This run uses the IHP SG13G2 PDK with a modified .lib file. The gates' delay, capacitance and power values were changed, so the results differ from those of the original IHP SG13G2. The other PDK files (.lef, .gds, wire RC) are unchanged.

$ cat config.mk
export PLATFORM = ihp-sg13g2
export DESIGN_NAME = mem_arbiter
export DESIGN_NICKNAME = d
export VERILOG_FILES = /design/src/rtl/mem_arb_pkg.sv /design/src/rtl/mem_arbiter_rr_picker.sv /design/src/rtl/mem_arbiter.sv
export SDC_FILE = /design/constraint.sdc
export NUM_CORES = 1
export LEC_CHECK = 0
export BUFFER_PORTS_ARGS = -buffer_cell sg13g2_buf_2
export CORE_MARGIN = 35
export CORE_UTILIZATION = 45
export DETAILED_ROUTE_END_ITERATION = 16
export LIB_FILES = /design/modified/sg13g2_stdcell_typ_1p20V_25C.lib
export PLACE_DENSITY = 0.85
export SLEW_MARGIN = 15
export SYNTH_ARGS = -nofsm -noshare
export SYNTH_HDL_FRONTEND = slang
export SYNTH_SLANG_ARGS = --single-unit
$ cat constraint.sdc
create_clock -name clk -period 1.8 [get_ports clk]
set_clock_uncertainty 0.05 [all_clocks]
set_input_delay 0.27 -clock clk [delete_from_list [all_inputs] [get_ports clk]]
set_output_delay 0.27 -clock clk [all_outputs]
set_load 0.005 [all_outputs]
$ cat src/rtl/mem_arb_pkg.sv
// rtl/mem_arb_pkg.sv - shared types and constants for the data-memory round-robin arbiter
package mem_arb_pkg;

    typedef enum logic [1:0] {
        IDLE,
        ACCESS,
        WAIT,
        DONE
    } arb_state_t;

    localparam int MASK_W  = 3;
    localparam int STATS_W = 16;

    function automatic logic [STATS_W-1:0] sat_inc(input logic [STATS_W-1:0] v);
        return (&v) ? v : v + 1'b1;
    endfunction

endpackage

$ cat src/rtl/mem_arbiter_rr_picker.sv
// rtl/mem_arbiter_rr_picker.sv - combinational round-robin selector: first set request at or after rr_ptr, wrapping
module rr_picker #(
    parameter int NUM_CORES = 2,
    parameter int IDX_W     = 1
) (
    input  logic [NUM_CORES-1:0] req,
    input  logic [IDX_W-1:0]     rr_ptr,
    output logic [IDX_W-1:0]     winner,
    output logic                 valid
);

    logic [IDX_W-1:0] idx;

    always_comb begin
        winner = '0;
        valid  = 1'b0;
        idx    = '0;
        for (int i = 0; i < NUM_CORES; i++) begin
            idx = IDX_W'((int'(rr_ptr) + i) % NUM_CORES);
            if (!valid && req[idx]) begin
                winner = idx;
                valid  = 1'b1;
            end
        end
    end

endmodule

$ cat src/rtl/mem_arbiter.sv
// rtl/mem_arbiter.sv - round-robin arbiter sharing one data-memory port among NUM_CORES cache controllers
// Optional per-core grant and contention counters are built when MEM_ARBITER_STATS_EN is defined.
module mem_arbiter
    import mem_arb_pkg::*;
#(
    parameter int NUM_CORES = 2,
    parameter int ADDR_W    = 32,
    parameter int DATA_W    = 32,
    parameter int MEM_LAT   = 2
) (
    input  logic                        clk,
    input  logic                        reset,
    input  logic [NUM_CORES-1:0]        core_req,
    input  logic [NUM_CORES-1:0]        core_we,
    input  logic [NUM_CORES*ADDR_W-1:0] core_addr,
    input  logic [NUM_CORES*DATA_W-1:0] core_wdata,
    input  logic [NUM_CORES*MASK_W-1:0] core_mask,
    output logic [NUM_CORES-1:0]        core_ack,
    output logic [DATA_W-1:0]           core_rdata,
    output logic [ADDR_W-1:0]           mem_addr,
    output logic [DATA_W-1:0]           mem_wdata,
    output logic [MASK_W-1:0]           mem_mask,
    output logic                        mem_wr_en,
    output logic                        mem_rd_en,
    input  logic [DATA_W-1:0]           mem_rdata
`ifdef MEM_ARBITER_STATS_EN
    ,
    output logic [NUM_CORES*STATS_W-1:0] grant_cnt,
    output logic [STATS_W-1:0]           contention_cnt
`endif
);

    localparam int IDX_W = (NUM_CORES > 1) ? $clog2(NUM_CORES) : 1;
    localparam int CNT_W = (MEM_LAT > 2) ? $clog2(MEM_LAT) : 1;

    arb_state_t       state;
    logic [IDX_W-1:0] rr_ptr;
    logic [IDX_W-1:0] win;
    logic             we_q;
    logic [CNT_W-1:0] cnt;
    logic [IDX_W-1:0] pick;
    logic             pick_valid;

    rr_picker #(
        .NUM_CORES(NUM_CORES),
        .IDX_W    (IDX_W)
    ) u_picker (
        .req   (core_req),
        .rr_ptr(rr_ptr),
        .winner(pick),
        .valid (pick_valid)
    );

    // The memory-side registers double as the latched payload of the granted core.
    always_ff @(posedge clk) begin
        if (reset) begin
            state      <= IDLE;
            rr_ptr     <= '0;
            win        <= '0;
            we_q       <= 1'b0;
            cnt        <= '0;
            core_ack   <= '0;
            core_rdata <= '0;
            mem_addr   <= '0;
            mem_wdata  <= '0;
            mem_mask   <= '0;
            mem_wr_en  <= 1'b0;
            mem_rd_en  <= 1'b0;
        end else begin
            case (state)
                IDLE: begin
                    core_ack <= '0;
                    if (pick_valid) begin
                        win       <= pick;
                        we_q      <= core_we[pick];
                        mem_addr  <= core_addr[pick*ADDR_W +: ADDR_W];
                        mem_wdata <= core_wdata[pick*DATA_W +: DATA_W];
                        mem_mask  <= core_mask[pick*MASK_W +: MASK_W];
                        mem_wr_en <= core_we[pick];
                        mem_rd_en <= !core_we[pick];
                        state     <= ACCESS;
                    end
                end
                ACCESS: begin
                    mem_wr_en <= 1'b0;
                    mem_rd_en <= 1'b0;
                    if (we_q) begin
                        core_ack <= NUM_CORES'(1) << win;
                        state    <= DONE;
                    end else if (MEM_LAT == 1) begin
                        core_rdata <= mem_rdata;
                        core_ack   <= NUM_CORES'(1) << win;
                        state      <= DONE;
                    end else begin
                        cnt   <= CNT_W'(MEM_LAT - 1);
                        state <= WAIT;
                    end
                end
                WAIT: begin
                    if (cnt == CNT_W'(1)) begin
                        core_rdata <= mem_rdata;
                        core_ack   <= NUM_CORES'(1) << win;
                        state      <= DONE;
                    end else begin
                        cnt <= cnt - 1'b1;
                    end
                end
                DONE: begin
                    core_ack <= '0;
                    rr_ptr   <= (int'(win) == NUM_CORES - 1) ? '0 : win + 1'b1;
                    state    <= IDLE;
                end
                default: state <= IDLE;
            endcase
        end
    end

`ifdef MEM_ARBITER_STATS_EN
    always_ff @(posedge clk) begin
        if (reset) begin
            grant_cnt      <= '0;
            contention_cnt <= '0;
        end else begin
            if (state == IDLE && pick_valid && $countones(core_req) >= 2)
                contention_cnt <= sat_inc(contention_cnt);
            if (state == DONE)
                grant_cnt[win*STATS_W +: STATS_W] <= sat_inc(grant_cnt[win*STATS_W +: STATS_W]);
        end
    end
`else
    // Base build carries no statistics state.
`endif

endmodule

$ cat ihp-sg13g2_excerpts/config.mk
# Excerpt of ihp-sg13g2/config.mk
# A value set with ?= is a default, which the design's own settings replace.
export DONT_USE_CELLS += \
sg13g2_lgcp_1 \
sg13g2_sighold \
sg13g2_slgcp_1 \
sg13g2_dfrbp_2
export IO_PLACER_V ?= Metal2
export IO_PLACER_H ?= Metal3
export MIN_ROUTING_LAYER    ?= Metal2
export MAX_ROUTING_LAYER    ?= Metal5
$ cat ihp-sg13g2_excerpts/tech.lef
# Excerpt of ihp-sg13g2/lef/sg13g2_tech.lef
LAYER Metal2
  TYPE ROUTING ;
  DIRECTION VERTICAL ;
  PITCH 0.48 ;
  WIDTH 0.20 ;
END Metal2
LAYER Metal3
  TYPE ROUTING ;
  DIRECTION HORIZONTAL ;
  PITCH 0.42 ;
  WIDTH 0.20 ;
END Metal3
LAYER Metal4
  TYPE ROUTING ;
  DIRECTION VERTICAL ;
  PITCH 0.48 ;
  WIDTH 0.20 ;
END Metal4
LAYER Metal5
  TYPE ROUTING ;
  DIRECTION HORIZONTAL ;
  PITCH 0.42 ;
  WIDTH 0.20 ;
END Metal5
# Excerpt of ihp-sg13g2/lef/sg13g2_stdcell.lef
SITE CoreSite
  CLASS CORE ;
  SIZE 0.48 BY 3.78 ;
END CoreSite
$ cat ihp-sg13g2_excerpts/setRC.tcl
# Excerpt of ihp-sg13g2/setRC.tcl
# kohm/um and pF/um, for estimates until the routed wires are extracted.
set_layer_rc -layer Metal2 -resistance 2.53519E-03 -capacitance 1.69121E-04
set_layer_rc -layer Metal3 -resistance 1.54329E-03 -capacitance 1.82832E-04
set_layer_rc -layer Metal4 -resistance 6.31424E-04 -capacitance 1.66454E-04
set_layer_rc -layer Metal5 -resistance 6.84051E-04 -capacitance 8.57431E-05
set_wire_rc -signal -resistance 2.07259E-03 -capacitance 1.73072E-04
set_wire_rc -clock -resistance 2.48603E-03 -capacitance 1.44812E-04
$ cat ihp-sg13g2_excerpts/modified/cells.lib
/* modified .lib: these are not the original PDK's values */
/* Excerpt of the modified library that the flow read. It holds, for a selection of cell families,
   the type with the most instances after synthesis (run 1). Some cells of the worst setup path
   after synthesis (run 1) are included. Some of that path's arcs have their delay table, with only
   the index points near the path's slews and loads. The other tables are samples, cut to their
   first index points. Other cells, attributes and tables are omitted. */
/* /design/modified/sg13g2_stdcell_typ_1p20V_25C.lib (modified) */
library (sg13g2_stdcell_typ_1p20V_25C) {
  delay_model : table_lookup;
  capacitive_load_unit (1,pf);
  leakage_power_unit : "1pW";
  time_unit : "1ns";
  voltage_unit : "1V";
  nom_voltage : 1.2;
  power_lut_template (POWER_7x7ds1) {
    variable_1 : input_transition_time;
    variable_2 : total_output_net_capacitance;
  }
  lu_table_template (TIMING_DELAY_7x7ds1) {
    variable_1 : input_net_transition;
    variable_2 : total_output_net_capacitance;
  }
  power_lut_template (passive_POWER_7x1ds1) {
    variable_1 : input_transition_time;
  }
  cell (sg13g2_a21oi_1) {
    area : 9.072;
    cell_leakage_power : 82.4234;
    pin (Y) {
      direction : "output";
      function : "!((A1*A2)+B1)";
      timing () {
        related_pin : "A2";
        timing_sense : negative_unate;
        timing_type : combinational;
        cell_rise (TIMING_DELAY_7x7ds1) {
          index_1 ("0.0186, 0.0966");
          index_2 ("0.001, 0.0234");
          values ( \
            "0.0527477, 0.178993", \
            "0.0797995, 0.210852" \
          );
        }
      }
      internal_power () {
        related_pin : "B1";
        rise_power (POWER_7x7ds1) {
          index_1 ("0.0186, 0.0966, 0.174");
          index_2 ("0.001, 0.0234");
          values ( \
            "0.00260164, 0.00312072", \
            "0.00253268, 0.00283201", \
            "0.00271133, 0.0027432" \
          );
        }
      }
    }
    pin (A1) {
      direction : "input";
      capacitance : 0.00385782;
    }
    pin (A2) {
      direction : "input";
      capacitance : 0.00390335;
    }
    pin (B1) {
      direction : "input";
      capacitance : 0.00368421;
    }
  }
  cell (sg13g2_and2_1) {
    area : 9.072;
    pin (X) {
      direction : "output";
      function : "(A*B)";
      timing () {
        related_pin : "B";
        timing_sense : positive_unate;
        timing_type : combinational;
        cell_rise (TIMING_DELAY_7x7ds1) {
          index_1 ("0.0186, 0.0966");
          index_2 ("0.001, 0.0234");
          values ( \
            "0.0892891, 0.176031", \
            "0.128245, 0.215982" \
          );
        }
      }
    }
    pin (A) {
      direction : "input";
      capacitance : 0.00239001;
    }
    pin (B) {
      direction : "input";
      capacitance : 0.00238395;
    }
  }
  cell (sg13g2_and3_1) {
    area : 12.7008;
    cell_leakage_power : 64.5313;
    pin (X) {
      direction : "output";
      function : "(A*B*C)";
    }
    pin (A) {
      direction : "input";
      capacitance : 0.00238358;
    }
    pin (B) {
      direction : "input";
      capacitance : 0.00236355;
    }
    pin (C) {
      direction : "input";
      capacitance : 0.00237113;
    }
  }
  cell (sg13g2_buf_1) {
    area : 7.2576;
    cell_leakage_power : 45.23;
    pin (X) {
      direction : "output";
      function : "A";
    }
    pin (A) {
      direction : "input";
      capacitance : 0.00219549;
    }
  }
  cell (sg13g2_buf_8) {
    area : 23.5872;
    pin (X) {
      direction : "output";
      function : "A";
      timing () {
        related_pin : "A";
        timing_sense : positive_unate;
        timing_type : combinational;
        cell_rise (TIMING_DELAY_7x7ds1) {
          index_1 ("0.0186, 0.0966");
          index_2 ("0.001, 0.1872, 0.312");
          values ( \
            "0.0581052, 0.133859, 0.179481", \
            "0.0974256, 0.174403, 0.21987" \
          );
        }
      }
    }
    pin (A) {
      direction : "input";
      capacitance : 0.00830881;
    }
  }
  cell (sg13g2_dfrbpq_1) {
    area : 48.9888;
    cell_leakage_power : 229.732;
    pin (Q) {
      direction : "output";
      function : "IQ";
      timing () {
        related_pin : "CLK";
        timing_sense : non_unate;
        timing_type : rising_edge;
        cell_rise (TIMING_DELAY_7x7ds1) {
          index_1 ("0.0186, 0.0966, 0.174");
          index_2 ("0.001, 0.0234, 0.039");
          values ( \
            "0.157875, 0.223772, 0.267521", \
            "0.195822, 0.262299, 0.306165", \
            "0.221748, 0.288102, 0.331958" \
          );
        }
      }
    }
    pin (CLK) {
      direction : "input";
      capacitance : 0.00312974;
      internal_power () {
        rise_power (passive_POWER_7x1ds1) {
          index_1 ("0.0186, 0.0966");
          values ( \
            "0.0143608, 0.0138587" \
          );
        }
      }
    }
    pin (D) {
      direction : "input";
      capacitance : 0.00160417;
    }
    pin (RESET_B) {
      direction : "input";
      capacitance : 0.00574793;
    }
    ff (IQ,IQN) {
      clear : "RESET_B'";
      clocked_on : "CLK";
      next_state : "D";
    }
  }
  cell (sg13g2_inv_1) {
    area : 5.4432;
    cell_leakage_power : 40.9521;
    pin (Y) {
      direction : "output";
      function : "!(A)";
      timing () {
        related_pin : "A";
        timing_sense : negative_unate;
        timing_type : combinational;
        cell_rise (TIMING_DELAY_7x7ds1) {
          index_1 ("0.0186, 0.0966, 0.174");
          index_2 ("0.001, 0.0234");
          values ( \
            "0.0289962, 0.119705", \
            "0.0561651, 0.179604", \
            "0.0697376, 0.227052" \
          );
        }
      }
    }
    pin (A) {
      direction : "input";
      capacitance : 0.0028101;
    }
  }
  cell (sg13g2_nand2_1) {
    area : 7.2576;
    cell_leakage_power : 54.4346;
    pin (Y) {
      direction : "output";
      function : "!(A*B)";
    }
    pin (A) {
      direction : "input";
      capacitance : 0.00285707;
    }
    pin (B) {
      direction : "input";
      capacitance : 0.00294834;
    }
  }
  cell (sg13g2_nand2b_1) {
    area : 9.072;
    pin (Y) {
      direction : "output";
      function : "!(!A_N*B)";
      timing () {
        related_pin : "B";
        timing_sense : negative_unate;
        timing_type : combinational;
        cell_rise (TIMING_DELAY_7x7ds1) {
          index_1 ("0.0186, 0.0966");
          index_2 ("0.001, 0.0234");
          values ( \
            "0.0397582, 0.137541", \
            "0.0795556, 0.203419" \
          );
        }
      }
    }
    pin (A_N) {
      direction : "input";
      capacitance : 0.00221976;
    }
    pin (B) {
      direction : "input";
      capacitance : 0.00299512;
    }
  }
  cell (sg13g2_nor2_1) {
    area : 7.2576;
    cell_leakage_power : 35.6571;
    pin (Y) {
      direction : "output";
      function : "!(A+B)";
      timing () {
        related_pin : "A";
        timing_sense : negative_unate;
        timing_type : combinational;
        cell_rise (TIMING_DELAY_7x7ds1) {
          index_1 ("0.0186, 0.0966, 0.174");
          index_2 ("0.001, 0.0234, 0.039");
          values ( \
            "0.070053, 0.288771, 0.438702", \
            "0.10957, 0.340747, 0.491182", \
            "0.131042, 0.386097, 0.538451" \
          );
        }
      }
    }
    pin (A) {
      direction : "input";
      capacitance : 0.00340556;
    }
    pin (B) {
      direction : "input";
      capacitance : 0.00326935;
    }
  }
  cell (sg13g2_o21ai_1) {
    area : 9.072;
    cell_leakage_power : 56.988;
    pin (Y) {
      direction : "output";
      function : "!((A1+A2)*B1)";
      timing () {
        related_pin : "A1";
        timing_sense : negative_unate;
        timing_type : combinational;
        cell_rise (TIMING_DELAY_7x7ds1) {
          index_1 ("0.0186, 0.0966, 0.174");
          index_2 ("0.001, 0.0234");
          values ( \
            "0.0882308, 0.295188", \
            "0.12586, 0.337962", \
            "0.150327, 0.37457" \
          );
        }
      }
      internal_power () {
        related_pin : "B1";
        rise_power (POWER_7x7ds1) {
          index_1 ("0.0186, 0.0966");
          index_2 ("0.001, 0.0234, 0.039");
          values ( \
            "0.00181245, 0.00236207, 0.00235391", \
            "0.00164831, 0.00210947, 0.00215118" \
          );
        }
      }
    }
    pin (A1) {
      direction : "input";
      capacitance : 0.00404586;
    }
    pin (A2) {
      direction : "input";
      capacitance : 0.00400872;
    }
    pin (B1) {
      direction : "input";
      capacitance : 0.00385156;
    }
  }
  cell (sg13g2_or2_1) {
    area : 9.072;
    cell_leakage_power : 50.5538;
    pin (X) {
      direction : "output";
      function : "(A+B)";
      timing () {
        related_pin : "A";
        timing_sense : positive_unate;
        timing_type : combinational;
        cell_rise (TIMING_DELAY_7x7ds1) {
          index_1 ("0.0186, 0.0966, 0.174");
          index_2 ("0.001, 0.0234, 0.039");
          values ( \
            "0.0569304, 0.123564, 0.167432", \
            "0.0944657, 0.161628, 0.205549", \
            "0.118672, 0.186713, 0.230592" \
          );
        }
      }
    }
    pin (A) {
      direction : "input";
      capacitance : 0.00281437;
    }
    pin (B) {
      direction : "input";
      capacitance : 0.00261872;
    }
  }
  cell (sg13g2_tiehi) {
    area : 7.2576;
    cell_leakage_power : 25.5491;
    pin (L_HI) {
      direction : "output";
      function : "1";
    }
  }
  cell (sg13g2_xnor2_1) {
    area : 14.5152;
    cell_leakage_power : 83.7498;
    pin (Y) {
      direction : "output";
      function : "!(A^B)";
      timing () {
        related_pin : "A";
        timing_sense : non_unate;
        timing_type : combinational;
        cell_rise (TIMING_DELAY_7x7ds1) {
          index_1 ("0.0186, 0.0966");
          index_2 ("0.001, 0.0234, 0.039");
          values ( \
            "0.0609236, 0.208785, 0.309509", \
            "0.0917703, 0.244813, 0.345944" \
          );
        }
      }
    }
    pin (A) {
      direction : "input";
      capacitance : 0.00680237;
    }
    pin (B) {
      direction : "input";
      capacitance : 0.00615686;
    }
  }
}
# results with the modified .lib
Use of the excerpt's cells after synthesis (run 1):

Instances and area
* a21oi_1: count 230, area 2086.6 µm²
* dfrbpq_1: count 109, area 5339.8 µm²
* o21ai_1: count 72, area 653.2 µm²
* inv_1: count 56, area 304.8 µm²
* nand2_1: count 40, area 290.3 µm²
* buf_1: count 25, area 181.4 µm²
* and3_1: count 13, area 165.1 µm²
* buf_8: count 10, area 235.9 µm²
* nor2_1: count 5, area 36.3 µm²
* nand2b_1: count 3, area 27.2 µm²
* or2_1: count 3, area 27.2 µm²
* and2_1: count 2, area 18.1 µm²
* xnor2_1: count 1, area 14.5 µm²
* tiehi: count 1, area 7.3 µm²
* other types (11): count 69, area 752.9 µm²
* all cells: count 639, area 10140.6 µm²

Cell delays on the worst setup path before layout (run 1):

OpenSTA, ideal clock, no wires.

* path type: input to register
* arrival at the input port: 0.2700 ns

Arc by arc
* nand2b_1: timing arc B->Y, edges fall->rise, input slew 0.0000 ns, fanout 1, load 0.0037 pF, arc delay 0.0415 ns
* buf_4: timing arc A->X, edges rise->rise, input slew 0.0431 ns, fanout 8, load 0.0258 pF, arc delay 0.1085 ns
* and2_1: timing arc B->X, edges rise->rise, input slew 0.0452 ns, fanout 1, load 0.0022 pF, arc delay 0.1074 ns
* buf_1: timing arc A->X, edges rise->rise, input slew 0.0319 ns, fanout 2, load 0.0107 pF, arc delay 0.0871 ns
* buf_8: timing arc A->X, edges rise->rise, input slew 0.0557 ns, fanout 10, load 0.0332 pF, arc delay 0.0900 ns
* buf_2: timing arc A->X, edges rise->rise, input slew 0.0328 ns, fanout 10, load 0.0396 pF, arc delay 0.1271 ns
* a21oi_1: timing arc A2->Y, edges rise->fall, input slew 0.0939 ns, fanout 1, load 0.0038 pF, arc delay 0.0812 ns
* a21oi_1: timing arc A2->Y, edges fall->rise, input slew 0.0486 ns, fanout 1, load 0.0016 pF, arc delay 0.0665 ns

* arrival time: 0.9792 ns
* required time: 1.6236 ns
* slack: 0.6444 ns

# results with the modified .lib
==> results of run 1 <==
[layer usage]
layer	up-vias	share of wire, %	routed length [microns]	track usage [%]
Metal4	4	1.3	401	0
Metal1	3013	-	-	-
Metal2	2457	51	15400	18.9
Metal5	-	0.066	20	0
Metal3	70	48	14700	14.0
[cell usage in the layout, fill, tap and decap left out, drive strengths merged, types with 7 or more instances in the layout]
cell    Yosys  routed
nand2      72      72
buf        60     389
tiehi       1     109
and3       13      13
dfrbpq    109     109
nor2        7       7
a21oi     230     230
inv        57      57
o21ai      72      72
[where the power goes]
| group | internal (W) | switching [W] |
|---|---|---|
| registers | 0.00495 | 0.000150 |
| clock network | 0.00172 | 0.000704 |
| logic | 0.000684 | 0.000799 |
| total | 0.00735 | 0.00165 |
[state kept, by name (all words and copies together) (netlist names)]
signal / flops
mem_wdata: 32
core_rdata: 32
mem_wr_en: 1
we_q: 1
core_ack: 2
cnt: 1
mem_rd_en: 1
rr_ptr: 1
mem_addr: 32
win: 1
state: 2
mem_mask: 3
[critical path, delay by kind of cell, from the launching register on]
| family | cells | cell delay [ps] |
|---|---|---|
| AOI/OAI and AO/OA | 3 | 280 |
| and+or+nand+nor | 1 | 120 |
| DFF | 1 | 180 |
| buffers and inverters | 4 | 750 |
[per-stage QoR]
step | total power (W) | cells
finish | 0.00901 | 1076
global route | 0.00930 | 1076
CTS | 0.00906 | 1076
detailed placement | 0.00663 | 1056
global placement | 0.00658 | 1056
floorplan | 0.00593 | 747
[kinds of logic after synthesis]
family / share of synthesized area (%)
buf+inv: 9.97
flops: 52.7
xor+xnor: 0.143
compound gates: 27.1
simple gates: 10.0
other cells: 0.0716
[worst paths after layout]
path              depth (start not counted)  slack [ps]                  startpoint                           to
hold reg to reg                           2         270  core_rdata[9]$_SDFFE_PP0P_   core_rdata[9]$_SDFFE_PP0P_
setup / recovery                          8         280         rr_ptr$_SDFFE_PP0P_    mem_addr[17]$_SDFFE_PP0P_
hold / removal                            3         120               mem_rdata[29]  core_rdata[29]$_SDFFE_PP0P_
setup reg to reg                          8         280         rr_ptr$_SDFFE_PP0P_    mem_addr[17]$_SDFFE_PP0P_
[layout make-up]
cell class	instances	area [sq um]
clock buffer	20	793
tie	109	791
timing repair buffer	369	3230
sequential	109	5340
multi-input combinational	412	3780
fill	1098	7260
inverter	57	312
==> flow_metrics.tcl, run 1 <==
set metrics [dict create \
    crit_fanout 8 \
    grt_pass1_wl_microns 43100 \
    hold_viol_final 0 \
    fp.dieH_microns 220 \
    synth_flop_cell "dfrbpq_1" \
    tightest_slew_ps 327 \
    grt_pass1_vias 5758 \
    nNetsFinal 1247 \
    clk_root_buffer_cell "buf_8" \
    end_kind "register" \
    drv_cap 0 \
    p_leak_nw 247 \
    synth_common_cells "a21oi_1 (230), dfrbpq_1 (109), o21ai_1 (72)" \
    crit_arrival_ps 1640 \
    drv_fanout 1 \
    drtPass1Iterations 4 \
    post-route-cell-area_sq_um 14300 \
    period_minus_slack_ps 1520 \
    vias 5544 \
    n_tap_cell 0 \
    finalHoldWorstSlack_ps 117 \
    ys_warn_count 1 \
    track_usage_pct 8.13 \
    power_density_nw_per_um2 632 \
    ant_nets 0 \
    failed_checks "fanout limit" \
    place_area_sq_um 13500 \
    floorplan.die.width_microns 220 \
    clkSinkCount 109 \
    hpwlAfterDp_microns 26600 \
    port-buffer-count 274 \
    ys_top_cells_by_area "dfrbpq_1 (53%), a21oi_1 (21%), o21ai_1 (6.4%)" \
    grt_max_degree 17 \
    postCtsSetupBuffers 0 \
    setup_viol 0 \
    h-tree-depth 4 \
    synthMostInstantiatedCell "a21oi_1" \
    slew_headroom_pct 87.0 \
    crit_slowest_cell "buf_1" \
    min_period_over_period_pct 84.2 \
    antenna_found_initial 0 \
    worstPathRequired_ps 1920 \
    n_antenna_cell 0 \
    rsz0062_at_grt "false" \
    postSynthAreaPerCell_sq_um 15.9 \
    gp_congestion 0.615 \
    syn_inst 639 \
    crit_path_max_incr_delay_ps 230 \
    yosys.area.top_type_share_pct 52.7 \
    core_sq_um 21500 \
    clkTransAtPathRegs_ps 30 \
    hold_buffers 0 \
    preCtsSetupSlack_ps 150 \
    worst_slack_ps 285 \
    gr-total-overflow 0 \
    synth-seq-cells 109 \
    timing.fmax_ghz 0.660 \
    cp_cell_sequence "nand2b_1 > buf_2 > buf_1 > buf_1 > buf_1 > a21oi_1 > a21oi_1 > a21oi_1" \
    wirelength_microns 30500 \
    start_util_pct 47.1 \
    drt_iter0_markers 384 \
    synthesis.area_sq_um 10100 \
    row_count 38 \
    clkLatencyLatePin_ps 300 \
    avgRoutedWirePerCell_microns 28.3 \
    ys_seq_area_share_pct 52.7 \
    hold_class "in -> reg" \
    cts_resized 0 \
    cp-start-kind "register" \
    cts_tree "built" \
    drive_above_1_share_pct 32.1 \
    dieArea_sq_um 48500 \
    final_util_pct 66.3 \
    cts_buffers 17 \
    drv_slew 0 \
    status "complete, but fails checks" \
    ir_worst_vdd_v 0.00771 \
    synth_largest_area_cell "dfrbpq_1" \
    ios 275 \
    tns_ps 0 \
    yosysUniqueCellTypes 25 \
    critPathKind "reg -> reg" \
    drc_errors 0 \
    clockBufferDepth 2 \
    viasPerCell 5.15 \
    syn_to_final_growth_pct 40.5 \
]
(Power assumes the default switching activity.)
==> run 2, diff against run 1 <==
- CORE_UTILIZATION: 45 -> 44
- PLACE_DENSITY: 0.85 -> 0.87
- clock period: 1.8 -> 1.3 ns (I/O delays scaled with it)
# results with the modified .lib
==> run 2 against run 1 <==
The run still ends with fanout limit unresolved; setup slack worse by 240 ps; design area increased by 4.9%; highest routed layer is now Metal4; total power is 44% higher; flip-flop and latch count did not move; clock power grew 38%; fmax up 21%; non-clock buffer count grew 23; count of clock-buffer cells in the layout stayed put.
==> flow_metrics.tcl, run 2 (synthesis results as in run 1) <==
set metrics [dict create \
    status "complete, but fails checks" \
    failed_checks "fanout limit" \
    clk_root_buffer_cell "buf_8" \
    period_minus_slack_ps 1250 \
    cp-start-kind "register" \
    grt_pass1_wl_microns 43700 \
    n_antenna_cell 0 \
    crit_fanout 8 \
    h-tree-depth 4 \
    worst_r2r_path_depth 6 \
    drive_above_1_share_pct 36.4 \
    clkSinkCount 109 \
    total_power_w 0.0129 \
    antenna_found_initial 0 \
    tns_ps 0 \
    timing.fmax_ghz 0.800 \
    reg_top3 "core_rdata: 32 flops, mem_addr: 32 flops, mem_wdata: 32 flops" \
    dieArea_sq_um 49200 \
    grt_pass1_vias 5708 \
    floorplan.die.width_microns 222 \
    rrSetupSlack_ps 50 \
    n_tap_cell 0 \
    worstPathRequired_ps 1420 \
    gr-total-overflow 0 \
    grt_max_degree 17 \
    p_int_w 0.0106 \
    startpoint "state[1]$_SDFFE_PP0P_" \
    clkTransAtPathRegs_ps 30 \
    slew_headroom_pct 87.6 \
    fp.dieH_microns 222 \
    hold_buffers 0 \
    drv_fanout 1 \
    tightest_slew_ps 312 \
    viasPerCell 5.10 \
    hold_viol_final 0 \
    wirelength_microns 31400 \
    drc_errors 0 \
    final_common_cell "buf_2" \
    p_comb_share_pct 19.5 \
    clockBufferDepth 2 \
    core_sq_um 22400 \
    drtPass1Iterations 4 \
    final_cells 1099 \
    drt_iter0_markers 342 \
    cts_tree "built" \
    rr_startpoint "state[1]$_SDFFE_PP0P_" \
    start_util_pct 45.4 \
    cts_buffers 17 \
    critPathKind "reg -> reg" \
    finalHoldWorstSlack_ps 34.2 \
    power_density_nw_per_um2 865 \
    seq_area_sq_um 5340 \
    gp_congestion 0.619 \
    ios 275 \
    p_sw_w 0.00235 \
    drv_cap 0 \
    dp.cells 1078 \
    syn_to_final_growth_pct 47.5 \
    ir_worst_vdd_v 0.0158 \
    hold_class "in -> reg" \
    vias 5609 \
    worst_slack_ps 49.7 \
    final_cell_mix "buf_2 (297), a21oi_1 (230), tiehi (109)" \
    end_kind "register" \
    pwr-share-seq_pct 54.6 \
    setup_viol 0 \
    min_period_over_period_pct 96.2 \
    crit_arrival_ps 1370 \
    power_switching_share_pct 18.2 \
    crit_path_end "core_rdata[20]$_SDFFE_PP0P_" \
    rsz0062_at_grt "true" \
    row_count 39 \
    clkLatencyLatePin_ps 310 \
    preCtsSetupSlack_ps -37.5 \
    drv_slew 0 \
    track_usage_pct 8.22 \
    nNetsFinal 1270 \
    avgRoutedWirePerCell_microns 28.5 \
    fillers 1125 \
    ant_nets 0 \
    clockPowerShare_pct 25.9 \
    hpwlAfterDp_microns 27100 \
    p_leak_nw 260 \
    multi_input_area_sq_um 3830 \
    r2r_end "core_rdata[20]$_SDFFE_PP0P_" \
    port-buffer-count 274 \
]
run 2: changes by cell type in the layout (fill, tap and decap cells not counted), sizes merged:
cell  change
buf      +23
run 2: area by class of cell:
type                       instances  area share (%)
sequential                       109            35.7
clock buffer                      20            5.30
timing repair buffer             392            26.0
inverter                          57            2.09
tie                              109            5.29
multi-input combinational        412            25.6
run 2: repair_timing:
action,4_1_cts,5_1_grt
gates resized for setup,0,16
setup buffers,0,1
setup endpoints to repair,0,40
run 2: worst min path at each step:
stage                                      from                     endpoint  slack (ps)  cells past startpoint
floorplan                   rr_ptr$_SDFFE_PP0P_          rr_ptr$_SDFFE_PP0P_         250                      2
finish                            mem_rdata[17]  core_rdata[17]$_SDFFE_PP0P_          30                      3
global placement    core_rdata[22]$_SDFFE_PP0P_  core_rdata[22]$_SDFFE_PP0P_         260                      2
global route                      mem_rdata[10]  core_rdata[10]$_SDFFE_PP0P_          10                      3
detailed placement   core_rdata[9]$_SDFFE_PP0P_   core_rdata[9]$_SDFFE_PP0P_         260                      2
CTS                               mem_rdata[24]  core_rdata[24]$_SDFFE_PP0P_          20                      3
run 2: layer usage:
metal	track usage (%)	wire (microns)
Metal5	0	0
Metal3	13.9	14700
Metal4	0.0266	595
Metal2	19.5	16100
run 2: through the flow:
stage | util [%] | area, sq um
global placement | 63.0 | 14100
CTS | 66.6 | 14900
detailed placement | 63.0 | 14100
floorplan | - | 10900
finish | 66.9 | 15000
global route | 66.9 | 15000
run 2: power by group through the flow:
stage | combinational [W] | sequential [W] | clock [W]
3_5_place_dp | 0.00249 | 0.00712 | 0
3_3_place_gp | 0.00245 | 0.00710 | 0
2_1_floorplan | 0.00112 | 0.00709 | 0
6_report | 0.00252 | 0.00706 | 0.00335
4_1_cts | 0.00250 | 0.00706 | 0.00341
5_1_grt | 0.00272 | 0.00710 | 0.00353
run 2: critical path, cell delays in order (launching register included):
cell and delay (ps):
dfrbpq_1 200, nor2b_2 260, and2_1 180, buf_8 100
buf_2 140, nand2_2 100, a21oi_1 90
==> run 3, diff against run 2 <==
- ABC_AREA: unset -> 1
- PLACE_DENSITY: 0.87 -> 0.88
# results with the modified .lib
==> run 3 against run 2 <==
Global-route usage is 0.43 points higher; worst hold slack gained 4.1 ps; sequential power is 2.8% lower; the flow still finishes with violations (fanout limit); count of clock-buffer cells in the layout stayed put.
==> flow_metrics.tcl, run 3 <==
set metrics [dict create \
    status "complete, but fails checks" \
    failed_checks "fanout limit" \
    drive_above_1_share_pct 38.6 \
    syn_inst 583 \
    setup_viol 0 \
    n_antenna_cell 0 \
    nNetsFinal 1205 \
    syn_to_final_growth_pct 46.3 \
    gr-total-overflow 0 \
    cts_buffers 17 \
    synth-seq-cells 109 \
    whs_endpoint "mem_wdata[12]$_SDFFE_PP0P_" \
    synth_largest_area_cell "dfrbpq_1" \
    hold_depth 3 \
    viasPerCell 5.44 \
    cp.depth 8 \
    ys_top_cells_by_area "dfrbpq_1 (55%), a21oi_1 (15%), o21ai_1 (9.4%)" \
    slew_headroom_pct 90.2 \
    timing.fmax_ghz 0.800 \
    final_common_cell "buf_2" \
    place_area_sq_um 13300 \
    worst_r2r_path_depth 8 \
    final_cells 1034 \
    crit_fanout 7 \
    end_kind "register" \
    crit_arrival_ps 1390 \
    dieArea_sq_um 48000 \
    vias 5622 \
    worstPathRequired_ps 1440 \
    drt_iter0_markers 397 \
    cp_cell_sequence "nand2_2 > inv_4 > nand2_2 > buf_4 > buf_4 > buf_4 > o21ai_1 > a21oi_1" \
    drtPass1Iterations 4 \
    post-route-cell-area_sq_um 14300 \
    start_util_pct 45.7 \
    clkTransAtPathRegs_ps 30 \
    crit_buf_inv 4 \
    period_minus_slack_ps 1250 \
    gp_congestion 0.612 \
    yosys.area.top_type_share_pct 54.6 \
    synthesis.area_sq_um 9780 \
    route.top_layer_used "Metal4" \
    drc_errors 0 \
    yosysUniqueCellTypes 23 \
    min_from "core_wdata[44]" \
    critPathKind "reg -> reg" \
    core_sq_um 21400 \
    crit_path_max_incr_delay_ps 240 \
    rrSetupSlack_ps 50 \
    postSynthAreaPerCell_sq_um 16.8 \
    reg_top3 "core_rdata: 32 flops, mem_addr: 32 flops, mem_wdata: 32 flops" \
    antenna_found_initial 0 \
    wl_metal3_microns 13700 \
    power_density_nw_per_um2 855 \
    h-tree-depth 4 \
    hpwlAfterDp_microns 26900 \
    tightest_slew_ps 246 \
    hold_class "in -> reg" \
    clkSinkCount 109 \
    ios 275 \
    hold_viol_final 0 \
    clk_root_buffer_cell "buf_8" \
    r2r_end "core_rdata[7]$_SDFFE_PP0P_" \
    drv_fanout 1 \
    wl_metal2_microns 17400 \
    cts_tree "built" \
    fp.dieH_microns 219 \
    drv_cap 0 \
    finalHoldWorstSlack_ps 38.3 \
    rsz0062_at_grt "true" \
    p_leak_nw 252 \
    ys_seq_area_share_pct 54.6 \
    synthMostInstantiatedCell "a21oi_1" \
    drv_slew 0 \
    avgRoutedWirePerCell_microns 31.5 \
    rr_startpoint "state[1]$_SDFFE_PP0P_" \
    grt_pass1_vias 5688 \
    synth_common_cells "a21oi_1 (159), dfrbpq_1 (109), o21ai_1 (101)" \
    tns_ps 0 \
    hold_buffers 0 \
    grt_max_degree 17 \
    wirelength_microns 32600 \
    final_util_pct 66.9 \
    min_period_over_period_pct 96.1 \
    track_usage_pct 8.65 \
    crit_slowest_cell "dfrbpq_2" \
    ant_nets 0 \
    clockBufferDepth 2 \
    floorplan.die.width_microns 219 \
    crit_family "buffers and inverters" \
    n_tap_cell 0 \
    ys_warn_count 1 \
    worst_path_most_repeated_cell "buf_4" \
    synth_flop_cell "dfrbpq_1" \
    port-buffer-count 274 \
    row_count 38 \
    cp-start-kind "register" \
    clkLatencyLatePin_ps 310 \
    dp.cells 1008 \
    final_cell_mix "buf_2 (298), a21oi_1 (147), tiehi (109)" \
    route.metal4.wl_microns 1450 \
    grt_pass1_wl_microns 44800 \
    ir_worst_vdd_v 0.00967 \
]
## run 3: worst register-to-register path, stage by stage (launching register included)
cell and delay, ps:
dfrbpq_2 240, nand2_2 150, inv_4 70, nand2_2 110
buf_4 110, buf_4 100, buf_4 100, o21ai_1 140
a21oi_1 60
## run 3: logic make-up (layout without fill, tap and decap cells)
family | after synthesis | in the layout | synth area share, %
AO/OA/AOI/OAI | 282 | 282 | 27.4
flip-flops | 109 | 109 | 54.6
buffers and inverters | 100 | 443 | 10.9
AND/OR/NAND/NOR | 91 | 91 | 7.07
other | 1 | 109 | 0.0742
## run 3: timing repair
action	CTS	global route
setup buffers	4	3
setup endpoints to repair	41	77
pin swaps	3	4
gates cloned	0	0
resized for setup	4	25
## run 3: area by class of cell
type	count	area [sq um]
timing repair buffer	373	3630
fill	1008	7070
sequential	109	5340
clock buffer	20	793
tie	109	791
multi-input combinational	373	3430
inverter	50	316
## run 3: metal layers
layer / vias to the layer above / GRT usage [%]
Metal4: 0 / 0.161
Metal5: - / 0
Metal3: 201 / 13.1
Metal2: 2563 / 22.3
Metal1: 2858 / -
## run 3: per-stage QoR
step / setup slack, ps / total power, W
2_1_floorplan: 249 / 0.00791
3_3_place_gp: -0.577 / 0.00871
3_5_place_dp: -61.2 / 0.00877
4_1_cts: 6.11 / 0.0122
5_1_grt: -26.8 / 0.0126
6_report: 50.7 / 0.0122
## run 3: report_power, final
part | total, W | internal [W] | switching (W)
registers | 0.00686 | 0.00668 | 0.000182
clock network | 0.00338 | 0.00239 | 0.000991
logic | 0.00198 | 0.000960 | 0.00102
total | 0.0122 | 0.0100 | 0.00220
## run 3: how the worst max path moves through the flow
stage / startpoint / endpoint / slack [ps]
after floorplan: state[1]$_SDFFE_PP0P_ / mem_addr[3]$_SDFFE_PP0P_ / 250
after global placement: state[1]$_SDFFE_PP0P_ / mem_wdata[5]$_SDFFE_PP0P_ / -0.6
after detailed placement: state[1]$_SDFFE_PP0P_ / mem_wdata[11]$_SDFFE_PP0P_ / -60
after CTS: state[0]$_SDFFE_PP0P_ / mem_wdata[24]$_SDFFE_PP0P_ / 6
after global routing: state[0]$_SDFFE_PP0P_ / mem_wdata[21]$_SDFFE_PP0P_ / -30
final: state[1]$_SDFFE_PP0P_ / core_rdata[7]$_SDFFE_PP0P_ / 50
